$ cat config.mk
export PLATFORM = ihp-sg13g2
export DESIGN_NAME = intersection_scheduler
export DESIGN_NICKNAME = d
export VERILOG_FILES = /design/src/rtl/intersection_pkg.sv /design/src/rtl/phase_timer.sv /design/src/rtl/intersection_scheduler.sv
export SDC_FILE = /design/constraint.sdc
export NUM_CORES = 1
export LEC_CHECK = 0
export BUFFER_PORTS_ARGS = -buffer_cell sg13g2_buf_2
export CAP_MARGIN = 40
export CORE_AREA = 24 24 87 90
export CTS_BUF_LIST = sg13g2_buf_4 sg13g2_buf_8
export DETAILED_ROUTE_END_ITERATION = 6
export DIE_AREA = 0 0 111 114
export RECOVER_POWER = 25
export SYNTH_ARGS = -nofsm -noshare
export SYNTH_HDL_FRONTEND = slang
export SYNTH_HIERARCHICAL = 1
export SYNTH_SLANG_ARGS = --single-unit
$ cat constraint.sdc
create_clock -name sysclk -period 1.25 [get_ports sysclk]
set_input_delay 0.1875 -clock sysclk [delete_from_list [all_inputs] [get_ports sysclk]]
set_output_delay 0.1875 -clock sysclk [all_outputs]
set_load 0.05 [all_outputs]
$ cat src/rtl/intersection_pkg.sv
// intersection_pkg: shared types and default timing for the two-way intersection scheduler.
//   state_e       - controller state; the encoding is also the external phase code (0..5)
//   *Def          - default cycle counts and timer width used by intersection_scheduler
package intersection_pkg;

  typedef enum logic [2:0] {
    StClrA = 3'd0,  // both red, clearing into green A
    StGrnA = 3'd1,
    StYelA = 3'd2,
    StClrB = 3'd3,  // both red, clearing into green B
    StGrnB = 3'd4,
    StYelB = 3'd5
  } state_e;

  localparam int unsigned GreenMinDef = 8;
  localparam int unsigned GreenMaxDef = 16;
  localparam int unsigned YellowTDef  = 3;
  localparam int unsigned AllredTDef  = 2;
  localparam int unsigned CntWDef     = 5;

endpackage

$ cat src/rtl/phase_timer.sv
// phase_timer: per-state cycle counter for the intersection scheduler.
//   sysclk - clock, rising edge
//   rst    - asynchronous active-high reset, forces count to 0
//   clear  - synchronous clear (asserted on the edge that changes state)
//   count  - cycles spent in the current state, saturating at 2^CNT_W-1
module phase_timer #(
  parameter int unsigned CNT_W = 5
) (
  input  logic             sysclk,
  input  logic             rst,
  input  logic             clear,
  output logic [CNT_W-1:0] count
);

  logic [CNT_W-1:0] count_q, count_d;

  always_comb begin
    count_d = count_q;
    if (clear) begin
      count_d = '0;
    end else if (count_q != '1) begin
      count_d = count_q + CNT_W'(1);
    end
  end

  always_ff @(posedge sysclk or posedge rst) begin
    if (rst) begin
      count_q <= '0;
    end else begin
      count_q <= count_d;
    end
  end

  assign count = count_q;

endmodule

$ cat src/rtl/intersection_scheduler.sv
// intersection_scheduler: Moore traffic-light controller for two conflicting directions A and B.
//   sysclk         - clock, rising edge
//   rst            - asynchronous active-high reset (state CLR_A, timer 0, no pending requests)
//   req_a, req_b   - level vehicle demand per direction
//   pass_a, pass_b - pedestrian request pulses, latched into pend_a/pend_b
//   ra/ya/ga       - direction A lamps; rb/yb/gb - direction B lamps
//   pend_a, pend_b - latched pedestrian requests awaiting their green
//   phase          - current state code (0..5)
module intersection_scheduler
  import intersection_pkg::*;
#(
  parameter int unsigned GREEN_MIN = GreenMinDef,
  parameter int unsigned GREEN_MAX = GreenMaxDef,
  parameter int unsigned YELLOW_T  = YellowTDef,
  parameter int unsigned ALLRED_T  = AllredTDef,
  parameter int unsigned CNT_W     = CntWDef
) (
  input  logic       sysclk,
  input  logic       rst,
  input  logic       req_a,
  input  logic       req_b,
  input  logic       pass_a,
  input  logic       pass_b,
  output logic       ra,
  output logic       ga,
  output logic       ya,
  output logic       rb,
  output logic       gb,
  output logic       yb,
  output logic       pend_a,
  output logic       pend_b,
  output logic [2:0] phase
);

  // Last timer value of each interval: the transition fires on the edge that ends that cycle.
  localparam logic [CNT_W-1:0] GreenMinLast = CNT_W'(GREEN_MIN - 1);
  localparam logic [CNT_W-1:0] GreenMaxLast = CNT_W'(GREEN_MAX - 1);
  localparam logic [CNT_W-1:0] YellowLast   = CNT_W'(YELLOW_T - 1);
  localparam logic [CNT_W-1:0] AllredLast   = CNT_W'(ALLRED_T - 1);

  state_e           state_q, state_d;
  logic [CNT_W-1:0] timer;
  logic             pend_a_q, pend_a_d;
  logic             pend_b_q, pend_b_d;
  logic             demand_a, demand_b;
  logic             green_done_a, green_done_b;

  assign demand_a = req_a | pend_a_q;
  assign demand_b = req_b | pend_b_q;

  // A green only yields to a waiting opposite direction; without one it rests indefinitely.
  assign green_done_a = demand_b & (((timer >= GreenMinLast) & ~req_a) | (timer >= GreenMaxLast));
  assign green_done_b = demand_a & (((timer >= GreenMinLast) & ~req_b) | (timer >= GreenMaxLast));

  phase_timer #(
    .CNT_W (CNT_W)
  ) u_phase_timer (
    .sysclk (sysclk),
    .rst    (rst),
    .clear  (state_d != state_q),
    .count  (timer)
  );

  // State register
  always_ff @(posedge sysclk or posedge rst) begin
    if (rst) begin
      state_q <= StClrA;
    end else begin
      state_q <= state_d;
    end
  end

  // Next-state logic
  always_comb begin
    state_d = state_q;
    unique case (state_q)
      StClrA: if (timer >= AllredLast) state_d = StGrnA;
      StGrnA: if (green_done_a)        state_d = StYelA;
      StYelA: if (timer >= YellowLast) state_d = StClrB;
      StClrB: if (timer >= AllredLast) state_d = StGrnB;
      StGrnB: if (green_done_b)        state_d = StYelB;
      StYelB: if (timer >= YellowLast) state_d = StClrA;
      default:                         state_d = StClrA;
    endcase
  end

  // Pedestrian latches: entering the matching green clears, and that clear beats a same-edge set.
  always_comb begin
    pend_a_d = pend_a_q;
    if (state_d == StGrnA && state_q != StGrnA) begin
      pend_a_d = 1'b0;
    end else if (pass_a && state_q != StGrnA) begin
      pend_a_d = 1'b1;
    end
  end

  always_comb begin
    pend_b_d = pend_b_q;
    if (state_d == StGrnB && state_q != StGrnB) begin
      pend_b_d = 1'b0;
    end else if (pass_b && state_q != StGrnB) begin
      pend_b_d = 1'b1;
    end
  end

  always_ff @(posedge sysclk or posedge rst) begin
    if (rst) begin
      pend_a_q <= 1'b0;
      pend_b_q <= 1'b0;
    end else begin
      pend_a_q <= pend_a_d;
      pend_b_q <= pend_b_d;
    end
  end

  // Output decode from the state register only
  always_comb begin
    ra = 1'b1;
    ga = 1'b0;
    ya = 1'b0;
    rb = 1'b1;
    gb = 1'b0;
    yb = 1'b0;
    unique case (state_q)
      StGrnA: begin
        ra = 1'b0;
        ga = 1'b1;
      end
      StYelA: begin
        ra = 1'b0;
        ya = 1'b1;
      end
      StGrnB: begin
        rb = 1'b0;
        gb = 1'b1;
      end
      StYelB: begin
        rb = 1'b0;
        yb = 1'b1;
      end
      default: ;
    endcase
  end

  assign pend_a = pend_a_q;
  assign pend_b = pend_b_q;
  assign phase  = state_q;

endmodule

$ cat ihp-sg13g2_excerpts/config.mk
# Some lines of ihp-sg13g2/config.mk
# The design's config.mk overrides what is set with ?=.
export DONT_USE_CELLS += \
sg13g2_lgcp_1 \
sg13g2_sighold \
sg13g2_slgcp_1 \
sg13g2_dfrbp_2
export IO_PLACER_V ?= Metal2
export IO_PLACER_H ?= Metal3
export CORE_MARGIN ?= 17.5
export PLACE_DENSITY ?= 0.65
export MIN_ROUTING_LAYER    ?= Metal2
export MAX_ROUTING_LAYER    ?= Metal5
$ cat ihp-sg13g2_excerpts/tech.lef
# Some lines of ihp-sg13g2/lef/sg13g2_tech.lef
LAYER Metal1
  TYPE ROUTING ;
  DIRECTION HORIZONTAL ;
  PITCH 0.42 ;
  WIDTH 0.16 ;
END Metal1
LAYER Metal2
  TYPE ROUTING ;
  DIRECTION VERTICAL ;
  PITCH 0.48 ;
  WIDTH 0.20 ;
END Metal2
LAYER Metal3
  TYPE ROUTING ;
  DIRECTION HORIZONTAL ;
  PITCH 0.42 ;
  WIDTH 0.20 ;
END Metal3
LAYER Metal4
  TYPE ROUTING ;
  DIRECTION VERTICAL ;
  PITCH 0.48 ;
  WIDTH 0.20 ;
END Metal4
LAYER Metal5
  TYPE ROUTING ;
  DIRECTION HORIZONTAL ;
  PITCH 0.42 ;
  WIDTH 0.20 ;
END Metal5
# Some lines of ihp-sg13g2/lef/sg13g2_stdcell.lef
SITE CoreSite
  CLASS CORE ;
  SIZE 0.48 BY 3.78 ;
END CoreSite
$ cat ihp-sg13g2_excerpts/setRC.tcl
# Some lines of ihp-sg13g2/setRC.tcl
# kohm/um and pF/um, for estimates until the routed wires are extracted.
set_layer_rc -layer Metal2 -resistance 2.53519E-03 -capacitance 1.69121E-04
set_layer_rc -layer Metal3 -resistance 1.54329E-03 -capacitance 1.82832E-04
set_layer_rc -layer Metal4 -resistance 6.31424E-04 -capacitance 1.66454E-04
set_layer_rc -layer Metal5 -resistance 6.84051E-04 -capacitance 8.57431E-05
set_wire_rc -signal -resistance 2.07259E-03 -capacitance 1.73072E-04
set_wire_rc -clock -resistance 2.48603E-03 -capacitance 1.44812E-04
$ cat ihp-sg13g2_excerpts/cells.lib
/* An excerpt, not the whole library; the values are those that the flow read. It holds, for a
   selection of cell families, the type with the most instances after synthesis (run 1). Some cells
   of the worst setup path after synthesis (run 1) are included. Delay tables are given for some
   arcs of that path. Of an arc's conditions, only those that set its delay on the path are kept.
   Other cells, attributes and tables are omitted. */
/* ihp-sg13g2/lib/sg13g2_stdcell_typ_1p20V_25C.lib */
library (sg13g2_stdcell_typ_1p20V_25C) {
  delay_model : table_lookup;
  capacitive_load_unit (1,pf);
  leakage_power_unit : "1pW";
  time_unit : "1ns";
  voltage_unit : "1V";
  nom_temperature : 25;
  nom_voltage : 1.2;
  operating_conditions (sg13g2_stdcell_typ_1p20V_25C) {
    process : 1;
    temperature : 25;
    voltage : 1.2;
  }
  lu_table_template (TIMING_DELAY_7x7ds1) {
    variable_1 : input_net_transition;
    variable_2 : total_output_net_capacitance;
  }
  cell (sg13g2_a21oi_1) {
    area : 9.072;
    cell_leakage_power : 114.477;
    pin (Y) {
      direction : "output";
      function : "!((A1*A2)+B1)";
    }
    pin (A1) {
      direction : "input";
      capacitance : 0.00301392;
    }
    pin (A2) {
      direction : "input";
      capacitance : 0.00304949;
    }
    pin (B1) {
      direction : "input";
      capacitance : 0.00287829;
    }
  }
  cell (sg13g2_dfrbpq_1) {
    area : 48.9888;
    cell_leakage_power : 510.516;
    pin (Q) {
      direction : "output";
      function : "IQ";
    }
    pin (CLK) {
      direction : "input";
      capacitance : 0.00276968;
    }
    pin (D) {
      direction : "input";
      capacitance : 0.00141962;
    }
    pin (RESET_B) {
      direction : "input";
      capacitance : 0.00508666;
    }
    ff (IQ,IQN) {
      clear : "RESET_B'";
      clocked_on : "CLK";
      next_state : "D";
    }
  }
  cell (sg13g2_nand3_1) {
    area : 9.072;
    pin (Y) {
      direction : "output";
      function : "!(A*B*C)";
      timing () {
        related_pin : "B";
        timing_sense : negative_unate;
        timing_type : combinational;
        cell_rise (TIMING_DELAY_7x7ds1) {
          index_1 ("0.0186, 0.0966, 0.174, 0.3294, 0.6408, 1.263, 2.5074");
          index_2 ("0.001, 0.0234, 0.039, 0.0648, 0.108, 0.18, 0.3");
          values ( \
            "0.0295372, 0.0930953, 0.136422, 0.208544, 0.327595, 0.527243, 0.85908", \
            "0.057047, 0.136423, 0.18092, 0.252667, 0.372284, 0.571684, 0.903882", \
            "0.0721303, 0.171405, 0.220565, 0.294749, 0.414805, 0.614123, 0.946171", \
            "0.0919035, 0.226326, 0.287454, 0.373062, 0.500542, 0.702267, 1.03455", \
            "0.116275, 0.306293, 0.388494, 0.499949, 0.652717, 0.873069, 1.21365", \
            "0.142293, 0.409546, 0.527117, 0.676919, 0.880621, 1.15463, 1.53984", \
            "0.164137, 0.535143, 0.703779, 0.922972, 1.20536, 1.57533, 2.06682" \
          );
        }
      }
    }
    pin (A) {
      direction : "input";
      capacitance : 0.00287977;
    }
    pin (B) {
      direction : "input";
      capacitance : 0.00300949;
    }
    pin (C) {
      direction : "input";
      capacitance : 0.00297917;
    }
  }
  cell (sg13g2_nor2_1) {
    area : 7.2576;
    cell_leakage_power : 82.9235;
    pin (Y) {
      direction : "output";
      function : "!(A+B)";
    }
    pin (A) {
      direction : "input";
      capacitance : 0.00304068;
    }
    pin (B) {
      direction : "input";
      capacitance : 0.00291906;
    }
  }
  cell (sg13g2_o21ai_1) {
    area : 9.072;
    cell_leakage_power : 126.64;
    pin (Y) {
      direction : "output";
      function : "!((A1+A2)*B1)";
      timing () {
        related_pin : "B1";
        timing_sense : negative_unate;
        timing_type : combinational;
        when : "(!A1 * A2)";
        cell_fall (TIMING_DELAY_7x7ds1) {
          index_1 ("0.0186, 0.0966, 0.174, 0.3294, 0.6408, 1.263, 2.5074");
          index_2 ("0.001, 0.0234, 0.039, 0.0648, 0.108, 0.18, 0.3");
          values ( \
            "0.0305325, 0.125421, 0.189685, 0.295857, 0.473533, 0.769475, 1.2627", \
            "0.0513187, 0.164905, 0.230136, 0.336448, 0.514298, 0.81075, 1.30396", \
            "0.0623565, 0.198658, 0.268314, 0.376429, 0.554242, 0.850408, 1.34397", \
            "0.0764785, 0.250706, 0.332275, 0.450627, 0.633447, 0.929889, 1.42266", \
            "0.0946925, 0.325776, 0.429484, 0.57201, 0.778373, 1.08925, 1.58432", \
            "0.116567, 0.429012, 0.565673, 0.750947, 1.00547, 1.36629, 1.89842", \
            "0.139551, 0.558188, 0.747135, 0.995308, 1.33004, 1.78661, 2.42144" \
          );
        }
      }
    }
    pin (A1) {
      direction : "input";
      capacitance : 0.00337155;
    }
    pin (A2) {
      direction : "input";
      capacitance : 0.0033406;
    }
    pin (B1) {
      direction : "input";
      capacitance : 0.00320963;
    }
  }
  cell (sg13g2_or2_1) {
    area : 9.072;
    pin (X) {
      direction : "output";
      function : "(A+B)";
      timing () {
        related_pin : "A";
        timing_sense : positive_unate;
        timing_type : combinational;
        cell_fall (TIMING_DELAY_7x7ds1) {
          index_1 ("0.0186, 0.0966, 0.174, 0.3294, 0.6408, 1.263, 2.5074");
          index_2 ("0.001, 0.0234, 0.039, 0.0648, 0.108, 0.18, 0.3");
          values ( \
            "0.0927283, 0.157376, 0.193404, 0.251186, 0.347438, 0.507274, 0.773598", \
            "0.122088, 0.187558, 0.223618, 0.281505, 0.377676, 0.537585, 0.803749", \
            "0.142595, 0.209748, 0.246085, 0.304107, 0.400403, 0.56034, 0.826462", \
            "0.172335, 0.242905, 0.279786, 0.338107, 0.434607, 0.594686, 0.861024", \
            "0.213307, 0.291009, 0.328787, 0.387454, 0.484162, 0.64445, 0.910705", \
            "0.26711, 0.357022, 0.396859, 0.456482, 0.553222, 0.713341, 0.979829", \
            "0.336375, 0.446058, 0.490839, 0.553883, 0.653295, 0.813734, 1.08136" \
          );
        }
      }
    }
    pin (A) {
      direction : "input";
      capacitance : 0.00246875;
    }
    pin (B) {
      direction : "input";
      capacitance : 0.00229712;
    }
  }
}
======== Word level (Yosys, flattened, before mapping) ========
Cells that the tools add are included.
word-level totals
  word-level logic and storage cells ...... 59
  output and inout bits ................... 11
  register bits ........................... 10
  bits of input ports ..................... 6
operators by class
  bitwise logic cells ..................... 10
  $add $sub $neg .......................... 1
  magnitude comparators ................... 4
  muxes and demuxes ....................... 19
  equal/unequal tests ..................... 11
  reduce and logical (&&, ||, !) cells .... 10
operators by type and width
  kind                                                                      count
  3-bit two-way mux                                                         6
  3-bit one-hot mux with 6 select lines                                     1
  1-bit two-way mux                                                         10
  5-bit two-way mux                                                         2
  3-bit equality test (second input constant)                               3
  3-bit by 1-bit equality test with 1-bit output (second input constant)    2
  3-bit by 2-bit equality test with 1-bit output (second input constant)    2
  2-bit nonzero test                                                        3
  5-bit by 1-bit adder with 5-bit output (second input constant)            1
  5-bit by 1-bit >= comparator with 1-bit output (second input constant)    1
  5-bit by 2-bit >= comparator with 1-bit output (second input constant)    1
  5-bit by 3-bit >= comparator with 1-bit output (second input constant)    1
  5-bit by 4-bit >= comparator with 1-bit output (second input constant)    1
  5-bit inequality test (second input constant)                             1
  1-bit bitwise AND                                                         4
  1-bit logical AND                                                         4
  1-bit bitwise OR                                                          4
  2-bit OR reduction                                                        2
  3-bit logical NOT                                                         1
  3-bit by 1-bit inequality test with 1-bit output (second input constant)  1
  3-bit inequality test                                                     1
  3-bit inequality test (second input constant)                             1
  1-bit inverter                                                            2

======== Depth between registers and ports, before layout ========
Gate-level depths: netlist (run 1).
  word-level depth ........................ 9
  gate-level depth with buffers ........... 6
  mapped depth without buffers ............ 6

======== Hierarchy ========
The synthesis (run 1) kept the hierarchy.
modules (own cells, without submodules)
  module                  instances  cells each  area each (um^2)  sequential area each (um^2)
  intersection_scheduler  1          58          711.2             244.9
  phase_timer             1          24          419.1             244.9

======== Least setup slack after synthesis (run 1) ========
No wires, ideal clock.
  path type ............................... register to register
  from .................................... register state_q[2] (netlist: phase[2])
  to ...................................... register u_phase_timer.count_q[1] (netlist: u_phase_timer/count[1])
  data arrival time ....................... 1.469 ns
  clock period less this slack ............ 1.592 ns
  setup time .............................. 0.124 ns
  path buffers ............................ 0
  setup slack ............................. -0.342 ns
  data required time ...................... 1.126 ns
  cell stages (with the launch flop) ...... 7
  path through ............................ dfrbpq_1 > nand2b_2 > nor2_1 > o21ai_1 > or2_1 > nand3_1 > nor3_1
between the ends
  cells in the longest elaborated chain, start to end .. 4
  elaborated cells between the ends (all ways) .. 16
  classes of those cells .................. eq/ne (6); mux (8); reduce/logical (2)
ends and longest elaborated chain
  element                                                  line                          source
  start, declared                                          intersection_scheduler.sv:41  state_e state_q, state_d;
  start signal, assigned                                   intersection_scheduler.sv:67  state_q <= StClrA;
  start signal, assigned                                   intersection_scheduler.sv:69  state_q <= state_d;
  3-bit equality test, or another cell as far along        intersection_scheduler.sv:76  unique case (state_q)
  3-bit one-hot mux with 6 select lines                    intersection_scheduler.sv:76
  3-bit inequality test *                                  intersection_scheduler.sv:60  .clear (state_d != state_q),
  5-bit two-way mux or 2-bit nonzero test (tied branches)  n/a
  end signal, assigned                                     phase_timer.sv:30             count_q <= count_d;
  end, declared                                            phase_timer.sv:15             logic [CNT_W-1:0] count_q, count_d;
Mark *: on every way between the ends. The rest lies on a longest branch, timed or not.
A chain may end at the register's enable or synchronous reset.

======== Final worst setup path (run 1) ========
  from .................................... register u_phase_timer.count_q[2] (netlist: u_phase_timer/count[2])
  to ...................................... register u_phase_timer.count_q[3] (netlist: u_phase_timer/count[3])
between the ends
  cells in the longest elaborated chain, start to end .. 8
  elaborated cells between the ends (all ways) .. 23
  classes of those cells .................. add/sub (1); order compare (4); eq/ne (2); mux (9); bitwise (6); reduce/logical (1)
ends and longest elaborated chain
  element                                                  line
  5-bit by 3-bit >= comparator with 1-bit output           intersection_scheduler.sv:52, intersection_scheduler.sv:53
  1-bit bitwise AND, on equally long branches              intersection_scheduler.sv:53, intersection_scheduler.sv:52
  1-bit bitwise OR, on equally long branches               intersection_scheduler.sv:53, intersection_scheduler.sv:52
  1-bit bitwise AND, on equally long branches              intersection_scheduler.sv:53, intersection_scheduler.sv:52
  3-bit two-way mux, on equally long branches              intersection_scheduler.sv:81, intersection_scheduler.sv:78
  3-bit one-hot mux with 6 select lines                    intersection_scheduler.sv:76
  3-bit inequality test                                    intersection_scheduler.sv:60
  5-bit two-way mux or 2-bit nonzero test (tied branches)  n/a
Several ways; a longest one is shown, not always the timed one. The select of a mux whose other input is x is not followed.

======== The excerpt's cells in the synthesized netlist (run 1) ========
cells by type
  library cell      count  total area (um^2)
  dfrbpq_1          10     489.9
  nor2_1            9      65.3
  a21oi_1           8      72.6
  o21ai_1           8      72.6
  nand3_1           6      54.4
  or2_1             5      45.4
  other types (15)  36     330.2
  all cells         82     1130.4

======== Cell delays on the worst setup path before layout (run 1) ========
No wires, ideal clock.
launch
  path type ............................... register to register
  clock arrival at the launching flip-flop .. 0.0000 ns
arcs
  library cell  pins    edge in and out  input transition (ns)  load capacitance (pF)  cell delay (ns)
  dfrbpq_1      CLK->Q  rise->rise       0.0000                 0.0730                 0.3504
  nand2b_2      B->Y    rise->fall       0.3020                 0.0648                 0.2996
  nor2_1        B->Y    fall->rise       0.2445                 0.0533                 0.4423
  o21ai_1       B1->Y   rise->fall       0.4600                 0.0025                 0.0972
  or2_1         A->X    fall->fall       0.0876                 0.0058                 0.1328
  nand3_1       B->Y    fall->rise       0.0367                 0.0176                 0.0859
  nor3_1        A->Y    rise->fall       0.0972                 0.0014                 0.0604
end of the path
  data arrival time ....................... 1.4687 ns
  data required time ...................... 1.1264 ns
  setup slack ............................. -0.3422 ns

==> parameters.txt, run 1 <==
Parameter                              Value

Outcome
  Outcome ... finished clean

Critical path
  Delay of the slowest cell on the worst path ... 0.28 ns
  Worst path slowest cell ... sg13g2_or4_2
  Signal arrival time at the worst endpoint ... 1.19 ns
  Crit Path Category ... flop to flop
  Critical R2R Launch ... u_phase_timer/count[2]
  Most used cell along the critical path ... sg13g2_nand3_1
  Type of origin of the critical path ... flop
  Nature of the critical path endpoint ... flop
  Cell-by-cell trace of the critical path ... or4_2 -> nand3_1 -> nand2b_2 -> o21ai_1 -> nand3_1 -> buf_4 -> nor3_1
  Worst path required time ... 1.29 ns
  Launch point of the critical path ... u_phase_timer/count[2]
  Peak fanout along the critical path ... 8
  Number of cells traversed by the worst register-to-register path ... 7

Timing
  Achievable Freq ... 870 MHz
  Period minus WS final ... 1.15 ns
  Pins over their fanout limit ... 0
  Actual transition at the worst max-transition pin ... 0.213 ns
  Worst-case clock skew ... 0.00273 ns
  Final-report setup violation count ... 0
  Share of the cycle needed by the critical path after routing ... 0.920
  Slew headroom ... 0.915
  Setup repair after global routing missed its margin ... false
  Hold violation total from the final report ... 0
  Number of pins with negative max-slew slack in the final report ... 0

Power and ir drop
  Worst IR Drop VDD ... 0.00907 V
  Total power per unit cell area ... 1290 nW/µm²
  Leakage component of the power ... 154 nW

Finish
  Final core occ ... 0.367
  Area growth from synthesis to layout ... 23.6%
  Filler instances ... 266
  Register area ... 494 µm²
  Number of nets in the layout ... 117
  Footprint of the multi-input gates ... 595 µm²
  Cell area after layout ... 1400 µm²
  Post-layout instance count excluding filler cells ... 110
  Share of post-route cells with drive strength above 1 ... 0.255
  Diodes inserted ... 0

GRT
  Antenna violations before repair ... 0
  GR Util All Layers ... 0.0288
  Via count of the first global-routing pass ... 628
  Largest net degree at the start of global routing ... 9
  Sum of overflow across all layers after global routing ... 0
  Wire length of the first global-routing pass ... 3.98 mm

Placement
  # port buffers ... 16
  Area after detailed placement ... 1320 µm²
  Final weighted congestion in routability-driven placement ... 0.534
  Count of placed standard cells including taps ... 103
  DP Wirelength ... 1.98 mm

Floorplan
  Std-Cell Core Area ... 3800 µm²
  Std-Cell Rows ... 16
  Boundary Pins ... 17
  Die area ... 12700 µm²
  Initial core utilization ... 0.297
  Height of the die ... 114 µm
  Number of tap instances ... 0
  Width of the die ... 111 µm

Clocking
  Resized Gates After CTS ... 0
  Later-pin clock latency in the skew report ... 0.17 ns
  Clock transition at the register clock pins on the worst setup and hold paths after CTS ... 0.04 ns
  Number of buffers inserted by hold repair at cts ... 0
  Buffers inserted during post-CTS setup optimization ... 0
  Clock root buffer ... sg13g2_buf_4
  CTS max path bufs ... 2
  Clk sinks ... 10
  CTS buffer count ... 3
  CTS tree ... done
  # H-tree levels ... 1

Synth
  Area contributors post-synth ... sg13g2_dfrbpq_1 43%, sg13g2_a21oi_1 6.4%, sg13g2_o21ai_1 6.4%
  #FFs+latches synth ... 10
  Post-synthesis cell count ... 82
  Post-synth top area cell ... sg13g2_dfrbpq_1
  Sequential-to-total area share from yosys stat ... 0.433
  Average footprint of a synthesized cell ... 13.8 µm²
  Post-synthesis cell type count ... 21
  Area of the mapped netlist ... 1130 µm²
  Net count of the mapped netlist ... 88
  Area share of the largest cell type after synthesis ... 0.433
  Syn. warnings ... 4

Drt
  Metal4 WL ... 151 µm
  First-pass iteration count of the detailed router ... 4
  Routed length on Metal3 ... 1.07 mm
  DRT Wirelength ... 2.47 mm
  DRC violations left ... 0
  WL/cell ... 22.5 µm
  Post-route antenna net violation count ... 0
  Routed vias/inst ... 6.07
  Total number of vias ... 668
  DRT Metal2 WL ... 1.25 mm
  Drt initial violations ... 82

Min path
  Startpoint of the most critical hold path ... pass_a
  Class of the tightest hold or removal check ... primary input to flop
  Number of stages on the worst hold path ... 3

Run
  Number of max-capacitance violations reported ... 0
==> critical path, delay by kind of cell, from the launching register on <==
kind	cells	cell delay (ns)
flip-flops	1	0.24
AND/OR/NAND/NOR	5	0.59
buffers and inverters	1	0.10
AO/OA/AOI/OAI	1	0.09
==> routing by layer <==
metal / GRT usage / vias to the layer above / part of all wire
Metal5: 0 / - / 0
Metal4: 0.00154 / 0 / 0.061
Metal3: 0.0401 / 26 / 0.43
Metal2: 0.0791 / 295 / 0.50
Metal1: - / 347 / -
==> cell type report <==
class,count,area share
clock buffers,3,0.0312
clock inverters,1,0.00390
inverters,8,0.0312
multi-input cells,63,0.426
flip-flops and latches,10,0.353
repair buffers,25,0.155
==> state kept, by name, summed over array words and instances (netlist names) <==
| name | flops |
|---|---|
| u_phase_timer/count | 5 |
| pend_a | 1 |
| pend_b | 1 |
| phase | 3 |
==> cell usage in the layout, fill, tap and decap left out, drive strengths merged <==
cell	n
buf	28
dfrbpq	10
nor2	10
inv	9
a21oi	9
o21ai	8
nand3	6
nor3	5
nand2	5
or2	5
nand2b	5
nor2b	2
nor4	2
nand4	2
or4	1
and3	1
and4	1
and2	1
==> kinds of logic after synthesis <==
group | share of synthesized area
buf+inv | 0.0465
flops | 0.433
compound gates | 0.141
simple gates | 0.379
==> per-stage QoR <==
| step | total power [mW] | TNS [ns] | hold WS (ns) | setup WS, ns |
|---|---|---|---|---|
| 5_1_grt | 1.93 | 0 | 0.216 | 0.00183 |
| 6_report | 1.81 | 0 | 0.209 | 0.101 |
| 2_1_floorplan | 1.35 | -0.00412 | 0.303 | -0.00206 |
| 4_1_cts | 1.78 | 0 | 0.206 | 0.0238 |
| 3_3_place_gp | 1.60 | 0 | 0.306 | 0.0888 |
| 3_5_place_dp | 1.62 | 0 | 0.306 | 0.0331 |
==> power breakdown <==
| group | switching, mW | internal, mW | total [mW] |
|---|---|---|---|
| Combinational | 0.608 | 0.331 | 0.938 |
| Clock | 0.0681 | 0.0904 | 0.159 |
| Sequential | 0.0960 | 0.615 | 0.711 |
| Total | 0.772 | 1.04 | 1.81 |
==> final timing paths <==
path / to / slack, ns
max: u_phase_timer/count[3] / 0.10
min: pend_a / 0.21
max reg2reg: u_phase_timer/count[3] / 0.10
min reg2reg: pend_a / 0.31
max in group asynchronous: phase[1] / 0.89
min in group asynchronous: u_phase_timer/count[1] / 0.32
==> Yosys cell counts (all sizes together) <==
library cell / count
nor2: 10
o21ai: 8
nor3: 5
and2: 1
and3: 1
a21oi: 9
nor4: 2
nand2b: 5
nor2b: 2
buf: 1
or4: 1
dfrbpq: 10
nand3: 6
or2: 5
nand4: 2
inv: 8
nand2: 5
and4: 1
(Power assumes the default switching activity.)
==> run 2: changes to the inputs <==
--- a/config.mk
+++ b/config.mk
@@ -5,12 +5,13 @@
 export SDC_FILE = /design/constraint.sdc
 export NUM_CORES = 1
 export LEC_CHECK = 0
+export ABC_AREA = 1
 export BUFFER_PORTS_ARGS = -buffer_cell sg13g2_buf_2
 export CAP_MARGIN = 40
-export CORE_AREA = 24 24 87 90
+export CORE_MARGIN = 24
+export CORE_UTILIZATION = 30
 export CTS_BUF_LIST = sg13g2_buf_4 sg13g2_buf_8
 export DETAILED_ROUTE_END_ITERATION = 6
-export DIE_AREA = 0 0 111 114
 export RECOVER_POWER = 25
 export SYNTH_ARGS = -nofsm -noshare
 export SYNTH_HDL_FRONTEND = slang
==> parameters.txt, run 2 <==
Parameter                              Value

Floorplan
  Initial core utilization ... 0.318 (+0.0209)
  Number of tap instances ... 0 (unchanged)
  Std-Cell Core Area ... 3860 µm² (+1.5%)
  Height of the die ... 112 µm (-1.8%)
  Die area ... 12500 µm² (-0.89%)
  Boundary Pins ... 17 (unchanged)
  Std-Cell Rows ... 16 (unchanged)
  Width of the die ... 112 µm (+0.89%)

Min path
  Class of the tightest hold or removal check ... primary input to flop

Placement
  Worst setup slack after placement ... 0.0784 ns (+0.0453 ns)
  DP Wirelength ... 2.05 mm (+3.2%)
  Final weighted congestion in routability-driven placement ... 0.541 (+1.3%)
  Area after detailed placement ... 1390 µm² (+5.4%)
  Count of placed standard cells including taps ... 112 (+8.7%)
  # port buffers ... 16 (unchanged)

Synth
  Most used DFF post-synth ... sg13g2_dfrbpq_1
  Net count of the mapped netlist ... 102 (+16%)
  Synth cell count leaders ... 20 x sg13g2_nand2_1, 16 x sg13g2_inv_1, 10 x sg13g2_dfrbpq_1, 10 x sg13g2_nand3_1, 8 x sg13g2_nor2_1
  Post-synthesis cell type count ... 15 (-29%)
  Syn. warnings ... 4 (unchanged)
  Area share of the largest cell type after synthesis ... 0.399 (-0.0346)
  Area of the mapped netlist ... 1230 µm² (+8.7%)
  Average footprint of a synthesized cell ... 12.8 µm² (-7.2%)
  Area contributors post-synth ... sg13g2_dfrbpq_1 40%, sg13g2_nand2_1 12%, sg13g2_nand3_1 7.4%
  #FFs+latches synth ... 10 (unchanged)
  Sequential-to-total area share from yosys stat ... 0.399 (-0.0346)
  Post-synthesis cell count ... 96 (+17%)
  Most instantiated library cell after synthesis ... sg13g2_nand2_1
  Post-synth top area cell ... sg13g2_dfrbpq_1

Clocking
  CTS max path bufs ... 2 (unchanged)
  CTS buffer count ... 3 (unchanged)
  Clock transition at the register clock pins on the worst setup and hold paths after CTS ... 0.04 ns (about the same)
  CTS tree ... done
  Clock root buffer ... sg13g2_buf_4
  Clk sinks ... 10 (unchanged)
  Later-pin clock latency in the skew report ... 0.17 ns (about the same)
  # H-tree levels ... 1 (unchanged)
  Number of buffers inserted by hold repair at cts ... 0 (unchanged)

Finish
  Cell area after layout ... 1570 µm² (+13%)
  Footprint of the multi-input gates ... 660 µm² (+11%)
  Number of nets in the layout ... 138 (+18%)
  Number of flip-flops under the largest register name ... 5 (unchanged)
  Post-layout instance count excluding filler cells ... 131 (+19%)
  Diodes inserted ... 0 (unchanged)
  Register area ... 504 µm² (+2.2%)
  Area growth from synthesis to layout ... 28.1%
  Share of post-route cells with drive strength above 1 ... 0.412 (+0.158)
  Most common library cell in the layout ignoring fill and taps ... sg13g2_nand2_1
  Filler instances ... 254 (-4.5%)
  Most frequent cells in the layout ... 18 x sg13g2_nand2_1, 16 x sg13g2_buf_1, 15 x sg13g2_buf_2

Timing
  Pins over their fanout limit ... 0 (unchanged)
  Achievable Freq ... 848 MHz (-2.6%)
  Worst-case clock skew ... 0.000839 ns (-0.00189 ns)
  Period minus WS final ... 1.18 ns (+0.0304 ns)
  Min setup slack post-route ... 0.0702 ns (-0.0304 ns)
  Setup repair after global routing missed its margin ... true
  Slew headroom ... 0.934 (+0.0185)
  Share of the cycle needed by the critical path after routing ... 0.944 (+0.0243)
  Number of pins with negative max-slew slack in the final report ... 0 (unchanged)
  Worst Hold Slack ... 0.190 ns (-0.0187 ns)
  Final-report setup violation count ... 0 (unchanged)
  Actual transition at the worst max-transition pin ... 0.167 ns (-0.0464 ns)
  Hold violation total from the final report ... 0 (unchanged)

Run
  Number of max-capacitance violations reported ... 0 (unchanged)

Power and ir drop
  Clock share of power ... 0.087 (about the same)
  PnR Total Power ... 1.88 mW (+4.2%)
  Total internal power ... 1.08 mW (+3.8%)
  Leakage component of the power ... 150 nW (-2.4%)
  Switching power total ... 0.809 mW (+4.8%)
  Worst IR Drop VDD ... 0.0101 V (+11%)
  Portion of total power attributed to sequential cells ... 0.379 (-0.014)
  Total power per unit cell area ... 1200 nW/µm² (-7.4%)
  Relative contribution of combinational cells to total power ... 0.534 (+0.015)
  Switching portion of total power ... 0.429 (+0.00237)

Drt
  DRC violations left ... 0 (unchanged)
  Total number of vias ... 704 (+5.4%)
  First-pass iteration count of the detailed router ... 4 (unchanged)
  Post-route antenna net violation count ... 0 (unchanged)
  Drt initial violations ... 50 (-39%)
  Routed vias/inst ... 5.37 (-12%)
  DRT Wirelength ... 2.75 mm (+11%)
  WL/cell ... 21.0 µm (-6.7%)

Critical path
  Total buffers and inverters traversed by the critical path ... 2 (+1)
  Top Family by Delay on Critical Path ... simple AND/OR/NAND/NOR gates
  Delay of the slowest cell on the worst path ... 0.22 ns (-0.06 ns)
  Worst path required time ... 1.30 ns (about the same)
  Nature of the critical path endpoint ... flop
  Cell-by-cell trace of the critical path ... buf_1 -> nor3_1 -> nor2b_2 -> nor2_2 -> nand2_2 -> nor2b_2 -> nand3_1 -> nand2_2 -> inv_4 -> nand3_1 -> nand2_1
  Peak fanout along the critical path ... 6 (-2)
  Signal arrival time at the worst endpoint ... 1.23 ns (+0.04 ns)
  Worst path slowest cell ... sg13g2_dfrbpq_2
  Crit Path Category ... flop to flop
  Type of origin of the critical path ... flop

GRT
  Antenna violations before repair ... 0 (unchanged)
  Sum of overflow across all layers after global routing ... 0 (unchanged)
  Wire length of the first global-routing pass ... 3.92 mm (-1.4%)
  GR Util All Layers ... 0.0285 (-0.000214)
  Via count of the first global-routing pass ... 671 (+6.8%)
  Largest net degree at the start of global routing ... 9 (unchanged)

Outcome
  Outcome ... finished clean
-- run 2: cell count changes after synthesis, moves of 5 or more --
cell,change
sg13g2_or2_1,-5
sg13g2_nor2_2,+5
sg13g2_nand2_1,+15
sg13g2_nand2_2,+6
sg13g2_o21ai_1,-8
sg13g2_inv_1,+8
-- run 2: cells by family (layout without fill, tap and decap cells) --
| group | count (synthesis) | count (layout) | share of synthesized area |
|---|---|---|---|
| AO/OA/AOI/OAI | 5 | 5 | 0.0369 |
| buffers and inverters | 17 | 52 | 0.0798 |
| flip-flops | 10 | 10 | 0.399 |
| AND/OR/NAND/NOR | 64 | 64 | 0.484 |
-- run 2: worst reg2reg max path, stage delays in order, from the launching register on --
cell and delay (ns):
sg13g2_dfrbpq_2 0.22, sg13g2_buf_1 0.09, sg13g2_nor3_1 0.10, sg13g2_nor2b_2 0.17, sg13g2_nor2_2 0.06, sg13g2_nand2_2 0.04, sg13g2_nor2b_2 0.03, sg13g2_nand3_1 0.05
sg13g2_nand2_2 0.09, sg13g2_inv_4 0.04, sg13g2_nand3_1 0.11, sg13g2_nand2_1 0.06
-- run 2: path summary, 6_finish.rpt --
kind                          start                     end  slack, ns  cells after the start
min reg2reg                  pend_a                  pend_a       0.31                      2
min                          pass_a                  pend_a       0.19                      3
max reg2reg                phase[1]  u_phase_timer/count[2]       0.07                     11
max in group asynchronous       rst                  pend_a       0.87                      2
max                        phase[1]  u_phase_timer/count[2]       0.07                     11
min in group asynchronous       rst  u_phase_timer/count[2]       0.32                      2
-- run 2: final cells by class --
class / count / share of cell area
inverters: 17 / 0.0681
multi-input cells: 69 / 0.420
clock inverters: 1 / 0.00346
flip-flops and latches: 10 / 0.321
clock buffers: 3 / 0.0277
repair buffers: 31 / 0.160
-- run 2: routing by layer --
| metal | vias up | routed length (µm) | GRT usage |
|---|---|---|---|
| Metal1 | 374 | - | - |
| Metal2 | 314 | 1520 | 0.0691 |
| Metal3 | 16 | 1180 | 0.0476 |
| Metal5 | - | 0 | 0 |
| Metal4 | 0 | 47 | 0 |
-- run 2: per-stage QoR --
stage                     TNS, ns  utilization
after CTS                       0        0.373
after floorplan            -0.911            -
final                           0        0.407
after global placement          0        0.360
after detailed placement        0        0.360
after global routing      -0.0686        0.407
-- run 2: power groups by stage --
stage	clock network (mW)	logic, mW	registers, mW
final	0.164	1.01	0.714
after detailed placement	0	0.878	0.712
after global placement	0	0.869	0.704
after CTS	0.170	0.881	0.707
after global routing	0.182	1.10	0.729
after floorplan	0	0.578	0.795
-- run 2: repair_timing --
action / CTS / global route
endpoints found under the hold margin: 0 / 0
setup buffers: 0 / 15
endpoints found under the setup margin: 0 / 4
gates resized for setup: 0 / 10
